--- config.mk ---
export PLATFORM = ihp-sg13g2
export DESIGN_NAME = pulse_period_meter
export DESIGN_NICKNAME = d
export VERILOG_FILES = /design/src/rtl/pulse_period_meter_pkg.sv /design/src/rtl/pulse_edge_detect.sv /design/src/rtl/pulse_period_meter.sv
export SDC_FILE = /design/constraint.sdc
export NUM_CORES = 1
export LEC_CHECK = 0
export ABC_AREA = 1
export BUFFER_PORTS_ARGS = -buffer_cell sg13g2_buf_2
export CAP_MARGIN = 5
export CORE_ASPECT_RATIO = 2
export CORE_MARGIN = 25
export CORE_UTILIZATION = 58
export DETAILED_ROUTE_END_ITERATION = 10
export GPL_TIMING_DRIVEN = 0
export MAX_ROUTING_LAYER = Metal4
export PLACE_DENSITY = 0.89
export SYNTH_ARGS = -nofsm -noshare
export SYNTH_HDL_FRONTEND = slang
export SYNTH_SLANG_ARGS = --single-unit
--- constraint.sdc ---
create_clock -name clk -period 1.7 [get_ports clk]
set_input_delay 0.085 -clock clk [delete_from_list [all_inputs] [get_ports clk]]
set_output_delay 0.085 -clock clk [all_outputs]
set_load 0.01 [all_outputs]
--- src/rtl/pulse_period_meter_pkg.sv ---
// Shared constants and FSM encoding for the tick period meter.
// The tick generator imports the same defaults so both ends agree.
package pulse_period_meter_pkg;

   localparam int DEF_CNT_W   = 16;
   localparam int DEF_TIMEOUT = 1000;

   typedef enum logic [1:0] {
      ST_IDLE = 2'd0,
      ST_MEAS = 2'd1,
      ST_TOUT = 2'd2
   } meter_state_e;

endpackage

--- src/rtl/pulse_edge_detect.sv ---
// Rising-edge detector for a clk-synchronous strobe.
// The edge output is combinational from pulse_in.
module pulse_edge_detect (
   input  logic clk,
   input  logic rst,
   input  logic pulse_in,
   output logic pulse_edge
);

   logic pulse_d;

   always_ff @(posedge clk) begin
      if (rst) pulse_d <= 1'b0;
      else     pulse_d <= pulse_in;
   end

   assign pulse_edge = pulse_in & ~pulse_d;

endmodule

--- src/rtl/pulse_period_meter.sv ---
// Measures clk cycles between rising edges of a strobe.
// Reports periods over valid/ready and tracks min/max, lost ticks and unread results.
module pulse_period_meter
   import pulse_period_meter_pkg::*;
#(
   parameter int CNT_W   = DEF_CNT_W,
   parameter int TIMEOUT = DEF_TIMEOUT
) (
   input  logic             clk,
   input  logic             rst,
   input  logic             pulse_in,
   input  logic             clr,
   input  logic             period_ready,
   output logic [CNT_W-1:0] period_out,
   output logic             period_valid,
   output logic [CNT_W-1:0] period_min,
   output logic [CNT_W-1:0] period_max,
   output logic             timeout,
   output logic             overrun
);

   localparam logic [CNT_W-1:0] TMO = CNT_W'(TIMEOUT);
   localparam logic [CNT_W-1:0] ONE = CNT_W'(1);

   meter_state_e     state, state_nxt;
   logic [CNT_W-1:0] cnt, cnt_nxt;
   logic             timeout_nxt;
   logic             capture;
   logic             pulse_edge;

   pulse_edge_detect u_edge (
      .clk        (clk),
      .rst        (rst),
      .pulse_in   (pulse_in),
      .pulse_edge (pulse_edge)
   );

   always_ff @(posedge clk) begin
      if (rst) begin
         state   <= ST_IDLE;
         cnt     <= '0;
         timeout <= 1'b0;
      end else begin
         state   <= state_nxt;
         cnt     <= cnt_nxt;
         timeout <= timeout_nxt;
      end
   end

   // An edge takes priority over the timeout check, so a period of exactly TIMEOUT is captured.
   always_comb begin
      state_nxt   = state;
      cnt_nxt     = cnt;
      timeout_nxt = timeout;
      capture     = 1'b0;
      case (state)
         ST_IDLE: begin
            if (pulse_edge) begin
               cnt_nxt   = ONE;
               state_nxt = ST_MEAS;
            end
         end
         ST_MEAS: begin
            if (pulse_edge) begin
               capture = 1'b1;
               cnt_nxt = ONE;
            end else if (cnt == TMO) begin
               state_nxt   = ST_TOUT;
               timeout_nxt = 1'b1;
            end else begin
               cnt_nxt = cnt + ONE;
            end
         end
         ST_TOUT: begin
            if (pulse_edge) begin
               cnt_nxt     = ONE;
               timeout_nxt = 1'b0;
               state_nxt   = ST_MEAS;
            end
         end
         default: state_nxt = ST_IDLE;
      endcase
   end

   always_ff @(posedge clk) begin
      if (rst) begin
         period_out   <= '0;
         period_valid <= 1'b0;
      end else if (capture) begin
         period_out   <= cnt;
         period_valid <= 1'b1;
      end else if (period_ready) begin
         period_valid <= 1'b0;
      end
   end

   // clr restarts tracking; a capture in the same cycle seeds min/max with the new period.
   always_ff @(posedge clk) begin
      if (rst) begin
         period_min <= '1;
         period_max <= '0;
         overrun    <= 1'b0;
      end else begin
         if (clr) begin
            period_min <= capture ? cnt : '1;
            period_max <= capture ? cnt : '0;
            overrun    <= capture & period_valid & ~period_ready;
         end else if (capture) begin
            if (cnt < period_min) period_min <= cnt;
            if (cnt > period_max) period_max <= cnt;
            if (period_valid && !period_ready) overrun <= 1'b1;
         end
      end
   end

endmodule

## Word level (Yosys, flattened, before mapping)

Index checks and enable logic that the tools add are counted.

- $add $sub $neg: 1
- Order comparisons: 2
- Equality and inequality tests: 8
- Muxes and demuxes: 27
- Bitwise operators: 5
- Reduce and logical (&&, ||, !) cells: 17

Operator list:

| kind | count |
|---|---|
| 16-bit 2-to-1 mux | 11 |
| 16-bit case mux with 2 select lines | 1 |
| 16-bit by 1-bit adder with 16-bit output (second input constant) | 1 |
| 16-bit by 10-bit == test with 1-bit output (second input constant) | 1 |
| 16-bit greater-than comparator | 1 |
| 16-bit less-than comparator | 1 |
| 2-bit nonzero test | 7 |
| 1-bit 2-to-1 mux | 10 |
| 2-bit 2-to-1 mux | 3 |
| 2-bit != test (second input constant) | 3 |
| 2-bit AND reduction | 3 |
| 3-bit AND reduction | 2 |
| 2-bit case mux with 2 select lines | 1 |
| 4-bit AND reduction | 1 |
| 1-bit bitwise AND | 3 |
| 3-bit != test (second input constant) | 1 |
| 2-bit by 1-bit == test with 1-bit output (second input constant) | 1 |
| 2-bit == test (second input constant) | 1 |
| 2-bit logical NOT | 1 |
| 2-bit by 1-bit != test with 1-bit output (second input constant) | 1 |
| 1-bit NOT | 2 |
| 1-bit case mux with 2 select lines | 1 |
| 2-bit OR reduction | 1 |
| 1-bit logical AND | 1 |
| 1-bit logical NOT | 1 |

- Register bits: 70
- Bits of input ports: 5
- Output and inout port bits: 51
- Logic and storage cells: 69

## Logic depth before layout (Yosys ltp)

Gate-level depths: netlist of the first run.

- Word-level depth: 7
- Mapped depth: 17
- Gate-level depth less buffers: 16

## Hierarchy

A second synthesis of the first run with hierarchy kept.

- Cells, all modules: 485
- Area total of the unflattened synthesis: 7081.2 um2

Modules (own cells, without submodules):

| module | instances | cells each | area each (um2) |
|---|---|---|---|
| pulse_period_meter | 1 | 480 | 6992.3 |
| pulse_edge_detect | 1 | 5 | 88.9 |

## Worst setup path before layout of the first run

OpenSTA, ideal clock, no wires.

- Path kind: register to register
- From: register cnt[14]
- To: register period_max[13]
- Setup time: 0.119 ns
- Arrival: 1.124 ns
- Slack: 0.457 ns
- Stages on the path, launching flop included: 15
- Period minus slack after synthesis: 1.243 ns
- Cell sequence: dfrbpq_1 -> inv_4 -> o21ai_1 -> nand2b_1 -> a21oi_2 -> nand2b_1 -> a21oi_1 -> nor3_1 -> nand2_1 -> nand2_1 -> nand2_2 -> buf_8 -> nand2_1 -> nand2_2 -> nor2_2

- Word-level cells in the longest chain between the ends: 3

Ends and longest elaborated chain:

| item | RTL line | source |
|---|---|---|
| start, declared | pulse_period_meter.sv:26 | `logic [CNT_W-1:0] cnt, cnt_nxt;` |
| start signal, assigned | pulse_period_meter.sv:45 | `cnt <= cnt_nxt;` |
| 16-bit greater-than comparator | pulse_period_meter.sv:110 | `if (cnt > period_max) period_max <= cnt;` |
| 2-bit nonzero test (no line) | -- |  |
| 2-bit AND reduction (no line) | -- |  |
| end signal, assigned | pulse_period_meter.sv:106 | `period_max <= capture ? cnt : '0;` |
| end signal, assigned | pulse_period_meter.sv:110 |  |
| end, declared | pulse_period_meter.sv:17 | `output logic [CNT_W-1:0] period_max,` |

No other way between the ends.
A chain may end at the register's enable or synchronous reset.

## Final worst setup path of the first run

- From: input pulse_in
- To: register period_max[12]

- Word-level cells in the longest chain between the ends: 5

Ends and longest elaborated chain:

| item | RTL line | source |
|---|---|---|
| start, declared | pulse_period_meter.sv:11 | `input logic pulse_in,` |
| 1-bit bitwise AND (*) | pulse_edge_detect.sv:17 | `assign pulse_edge = pulse_in & ~pulse_d;` |
| 1-bit 2-to-1 mux (*) | pulse_period_meter.sv:64 | `if (pulse_edge) begin` |
| 1-bit 2-to-1 mux (*) | pulse_period_meter.sv:56 | `case (state)` |
| 16-bit 2-to-1 mux or 2-bit nonzero test (tied branches) | -- |  |
| 16-bit 2-to-1 mux or 2-bit AND reduction (tied branches) | -- |  |

Mark *: on every way between the ends. The rest lies on a longest branch, timed or not.

==> impl_metrics.toml, run 1 <==
[place]
dp_hpwl_mm = 13.3
io_buffers = 55
preCtsSetupSlack_ns = -0.314
gp_congestion = 0.628

[finish]
n_antenna_cell = 0
finalCoreUtilization_pct = 78.0
area_delta_synth_final_pct = 31.1
nets = 664
drive_gt1_share_pct = 28.8

[synth]
syn-cell-area_mm2 = 0.00717
synth.avg_cell_area_um2 = 14.8
syn_inst = 486
ys_warn_count = 1
yosysSeqAreaShare_pct = 47.8
synth.distinct_cells = 32
synth-seq-cells = 70

[sta]
drv_slew = 0
worst_pin_slew_ns = 0.266
fmax_mhz = 619
layout_setup_ws_ns = 0.0843
drv_fanout = 1
final-setup-viol-count = 0
fin_crit_sh_pct = 95.0
fin_crit_ns = 1.62
maxSlewHeadroom_pct = 89.4
whs_ns = 0.0135
clock_skew_ns = 0.00587
hold_viol_final = 0

[global_routing]
antenna_found_initial = 0
grtUsagemetal4_pct = 3.37
grtUsagemetal3_pct = 10.5
grt_max_degree = 17
globalRoutemetal2Util_pct = 25.5
grt_pass1_vias = 3719
track_usage_pct = 12.9
overflow = 0
grt_pass1_wl_mm = 26.4
grt.busiest_layer = "Metal2"

[clocking]
clk_pin_slew_ns = 0.03
clkLatencyLatePin_ns = 0.29
clock-sinks = 70
cts-buffers-inserted = 17
cts-root-buf = "buf_8"
clockBufferDepth = 2
cts_max_level = 4
cts_tree = "done"

[floorplanning]
n_tap_cell = 0
rows = 41
die_w_um = 129
io_pins = 56
core_area_mm2 = 0.0121
die_area_mm2 = 0.0267
die_h_um = 207
initial_core_util_pct = 59.5

[routing]
routed_wl_mm = 17.3
drtIter0Drc = 316
vias = 3902
first_pass_iters = 5
wl_per_cell_um = 25.9
antenna_left = 0
drc = 0
avgViaCountPerCell = 5.85

[status]
violations = "fanout limit"
outcome = "complete, but fails checks"

[critical_path]
rr_endpoint = "period_max[12]"
ff2ff_setup_slack_ns = 0.09
worstPathMaxFanout = 8
slowest_delay_ns = 0.34
arrival_ns = 1.79
crit_path_top_delay_cell = "dlygate4sd3_1"
crit_required_ns = 1.87
crit_type = "input pin to flip-flop"
rr_worst_depth = 10
cp-start-kind = "input pin"
path_cells = "dlygate4sd3_1 > buf_2 > nand2b_1 > nor2_2 > inv_2 > a21oi_1 > buf_1 > buf_1 > nand2_2 > nor2_2"
worstReg2RegStart = "state[0]"
cp-end-kind = "flip-flop"

[min_path]
holdPathStages = 3
min_path_type = "input pin to flip-flop"
hold_end = "period_valid"
hp-start = "period_ready"

[job]
max_cap_violations = 0

[pwr]
p_total_uw = 4680
irDropWorstVdd_mv = 27.0
p_leak_uw = 0.238
powerDensity_mw_per_mm2 = 497
-- logic make-up after synthesis --
kind of cell | count (synthesis) | synth area share (%)
other | 1 | 0.101
DFF | 70 | 47.8
xor gates and xnor gates | 2 | 0.405
and+or+nand+nor | 266 | 33.7
AOI/OAI and AO/OA | 75 | 9.94
buffers and inverters | 72 | 8.04
-- Yosys cell counts --
cell | number | area (um2)
dfrbpq_1 | 70 | 3430
nand2_1 | 56 | 406
nor2_1 | 53 | 385
nand3_1 | 44 | 399
nand2_2 | 42 | 457
inv_1 | 40 | 218
a21oi_1 | 34 | 308
o21ai_1 | 29 | 263
nor2_2 | 20 | 218
nor3_1 | 14 | 127
inv_2 | 11 | 79.8
nand2b_1 | 11 | 99.8
a22oi_1 | 9 | 97.6
buf_1 | 9 | 65.3
nor2b_1 | 9 | 81.6
nor3_2 | 5 | 81.6
nand4_1 | 4 | 43.5
buf_8 | 3 | 70.8
inv_4 | 3 | 32.7
nor4_2 | 3 | 65.3
a221oi_1 | 2 | 29.0
and2_1 | 2 | 18.1
buf_2 | 2 | 18.1
buf_4 | 2 | 29.0
xnor2_1 | 2 | 29.0
a21oi_2 | 1 | 14.5
and3_1 | 1 | 12.7
buf_16 | 1 | 45.4
inv_8 | 1 | 18.1
nand3b_1 | 1 | 12.7
nor4_1 | 1 | 10.9
tiehi | 1 | 7.26
-- per-layer routing --
metal,routed length [um],share of wire [%]
Metal2,9230,53
Metal3,5600,32
Metal4,2430,14
Metal5,0,0
-- metrics by stage --
stage               cells  TNS (ns)  area, um2
global route          667   -0.0944       9400
floorplan             555         0       7670
finish                667         0       9400
CTS                   662         0       9260
global placement      610         0       8170
detailed placement    629     -5.48       8310
-- worst max-delay path by stage --
stage	startpoint	endpoint	slack, ns	depth (start not counted)
finish	pulse_in	period_max[12]	0.08	10
global route	state[0]	period_max[12]	-0.03	10
CTS	cnt[11]	period_max[12]	0.009	15
detailed placement	cnt[11]	period_max[11]	-0.31	15
global placement	cnt[15]	period_max[11]	0.14	13
floorplan	cnt[14]	period_max[13]	0.46	14
-- state kept, by name, summed over array words and instances, names as in the netlist --
signal and flops:
cnt 16, period_max 16, period_min 16, period_out 16, state 2, overrun 1
period_valid 1, timeout 1, u_edge.pulse_d 1
-- repair_timing --
action,in CTS,in global routing
setup buffers,4,6
gates resized for setup,19,20
hold buffers,2,0
setup endpoints to repair,25,28
pin swaps,3,6
endpoints found under the hold margin,2,0
-- worst max-delay path, delay by kind of cell --
| kind | cells | cell delay, ns |
|---|---|---|
| AO/OA/AOI/OAI | 1 | 0.25 |
| AND/OR/NAND/NOR | 4 | 0.48 |
| buffers and inverters | 5 | 0.97 |
-- where the power goes --
part           internal (uW)  switching [uW]
sequential              2270            35.2
combinational            140             221
clock                   1420             583
total                   3840             838
-- placed cells by master (no fill, tap or decap), types with 3 or more instances in the layout --
cell type / count
dfrbpq_2: 6
a21oi_1: 32
nor2b_1: 9
inv_2: 12
a22oi_1: 9
nand2b_1: 10
nand4_1: 4
nor4_2: 3
nand3_1: 44
a21oi_2: 3
dfrbpq_1: 64
nor2_2: 22
nor3_1: 14
nor2_1: 51
buf_4: 3
tiehi: 70
nand2_1: 52
inv_1: 49
buf_2: 61
buf_16: 19
buf_1: 27
nand2_2: 46
buf_8: 7
nor3_2: 5
inv_4: 3
o21ai_1: 29
-- final cells by class --
| class | instances | area [um2] |
|---|---|---|
| tie | 70 | 508 |
| sequential | 70 | 3440 |
| multi-input combinational | 343 | 3200 |
| inverter | 55 | 350 |
| clock inverter | 10 | 54.4 |
| clock buffer | 17 | 749 |
| timing repair buffer | 86 | 911 |
| buffer | 16 | 192 |
| fill | 495 | 2650 |
No activity file was read; power rests on OpenSTA's default activity.
==> inputs of run 2 (changes only) <==
Settings changed: CORE_MARGIN 25 to 24, CORE_UTILIZATION 58 to 30, PLACE_DENSITY 0.89 to 0.54.
==> run 2 against run 1 <==
The run still ends with fanout limit unresolved. Global-route usage fell by 4.7 points. Final cell count down 0.15%. Combinational power decreased by 3%. Die area grew 57%. Sequential cell count did not move. Worst setup slack better by 0.011 ns. Sequential share of layout area about the same. Non-clock buffer count decreased by 1. Critical path depth grew 4. Total power up 0.29%. Register-to-register slack about the same. Largest power group unchanged. Highest routed layer unchanged.
==> impl_metrics.toml, run 2 (synthesis results as in run 1) <==
[floorplanning]
n_tap_cell = 0
die_area_mm2 = 0.0420
die_h_um = 267
io_pins = 56
core_area_mm2 = 0.0235
rows = 57
initial_core_util_pct = 30.6
die_w_um = 157

[critical_path]
worstReg2RegStart = "cnt[11]"
cp-start-kind = "flip-flop"
slowest_delay_ns = 0.28
crit_start = "cnt[11]"
crit_path_top_delay_cell = "nand4_1"
cp-end-kind = "flip-flop"
worstPathMaxFanout = 8
cp_common_cell = "nand2_2"
arrival_ns = 1.78
crit_type = "flip-flop to flip-flop"
critical_path_buf_inv_count = 3
cp_top_family = "simple AND/OR/NAND/NOR gates"
crit_required_ns = 1.88
path_cells = "buf_16 > nand2_2 > o21ai_1 > nor3_2 > nand4_1 > nor2_2 > a21oi_2 > nand2_2 > nand2_2 > buf_8 > buf_16 > nand2_2 > nand2_2 > nor2_2"

[place]
placed_cell_area_mm2 = 0.00831
gp_congestion = 0.584
dp_hpwl_mm = 14.7
placedCellCount = 629
preCtsSetupSlack_ns = -0.415
io_buffers = 55

[routing]
drtIter0Drc = 219
first_pass_iters = 4
vias = 3669
routed_wl_mm = 17.9
antenna_left = 0
drc = 0
wl_per_cell_um = 26.9
avgViaCountPerCell = 5.51

[status]
violations = "fanout limit"
outcome = "complete, but fails checks"

[clocking]
clk_pin_slew_ns = 0.03
clock-sinks = 70
cts-root-buf = "buf_8"
clkLatencyLatePin_ns = 0.30
cts_max_level = 4
clockBufferDepth = 2
cts-buffers-inserted = 17
cts_tree = "done"

[sta]
fin_crit_ns = 1.60
fmax_mhz = 623
clock_skew_ns = 0.00846
drv_fanout = 1
fin_tns_setup_ns = 0
worst_pin_slew_ns = 0.296
hold_viol_final = 0
layout_setup_ws_ns = 0.0952
final-setup-viol-count = 0
fin_crit_sh_pct = 94.4
maxSlewHeadroom_pct = 88.2
rsz0062_at_grt = "true"
drv_slew = 0

[pwr]
swShare_pct = 18.2
p_leak_uw = 0.920
p_comb_share_pct = 7.5
seq_power_share_pct = 49.2
p_switching_uw = 855
clock_power_share_pct = 43.3
irDropWorstVdd_mv = 13.1
powerDensity_mw_per_mm2 = 499
internal_power_uw = 3830

[global_routing]
grt_max_degree = 17
track_usage_pct = 8.26
grt_pass1_vias = 3694
grt_pass1_wl_mm = 26.9
overflow = 0
antenna_found_initial = 0

[finish]
final_common_cell = "tiehi"
nets = 663
final_cells = 666
drive_gt1_share_pct = 29.4
finalCoreUtilization_pct = 40.0
layout.cells.most_common_list = "tiehi (70), dfrbpq_1 (63), buf_2 (61)"
post-route-cell-area_mm2 = 0.00940
n_antenna_cell = 0
area_delta_synth_final_pct = 31.0

[min_path]
min_path_type = "input pin to flip-flop"
hp-start = "clr"

[job]
max_cap_violations = 0
-- run 2: path summary, 6_finish.rpt --
check / endpoint / slack, ns / cells past startpoint
min reg2reg: period_valid / 0.32 / 2
max reg2reg: period_max[11] / 0.1 / 14
max: period_max[11] / 0.1 / 14
min: period_min[3] / 0.05 / 4
-- run 2: final cells by class --
type	count	area [um2]
fill	1537	14100
sequential	70	3440
multi-input combinational	343	3220
timing repair buffer	85	875
clock buffer	17	749
tie	70	508
inverter	55	356
buffer	16	192
clock inverter	10	54.4
-- run 2: stage by stage --
stage / hold slack (ns) / total power [uW]
6_report: 0.0547 / 4690
5_1_grt: 0.0403 / 4840
4_1_cts: 0.0308 / 4720
3_5_place_dp: 0.249 / 2650
3_3_place_gp: 0.242 / 2630
2_1_floorplan: 0.144 / 2510
-- run 2: repair_timing --
action,4_1_cts,5_1_grt
gates resized for setup,25,20
hold buffers,3,0
endpoints found under the hold margin,3,0
setup buffers,5,3
cloned,0,0
endpoints found under the setup margin,27,29
pin swaps,3,8
-- run 2: worst reg2reg max path: cells and delay by family (launching register included) --
| kind | cells | stage delay, ns |
|---|---|---|
| simple gates | 9 | 0.84 |
| compound gates | 2 | 0.16 |
| flops | 1 | 0.20 |
| buf+inv | 3 | 0.29 |
-- run 2: power by group through the flow --
stage / Combinational [uW] / Clock, uW / Sequential (uW)
2_1_floorplan: 187 / 0 / 2330
3_3_place_gp: 305 / 0 / 2320
3_5_place_dp: 326 / 0 / 2320
4_1_cts: 349 / 2060 / 2310
5_1_grt: 393 / 2130 / 2310
6_report: 351 / 2030 / 2310
-- run 2: metal layers --
metal	GRT usage [%]	wire length, um	vias to the layer above
Metal3	7.42	6190	116
Metal4	0.874	1220	0
Metal5	-	0	-
Metal2	16.7	10500	1625
Metal1	-	-	1928
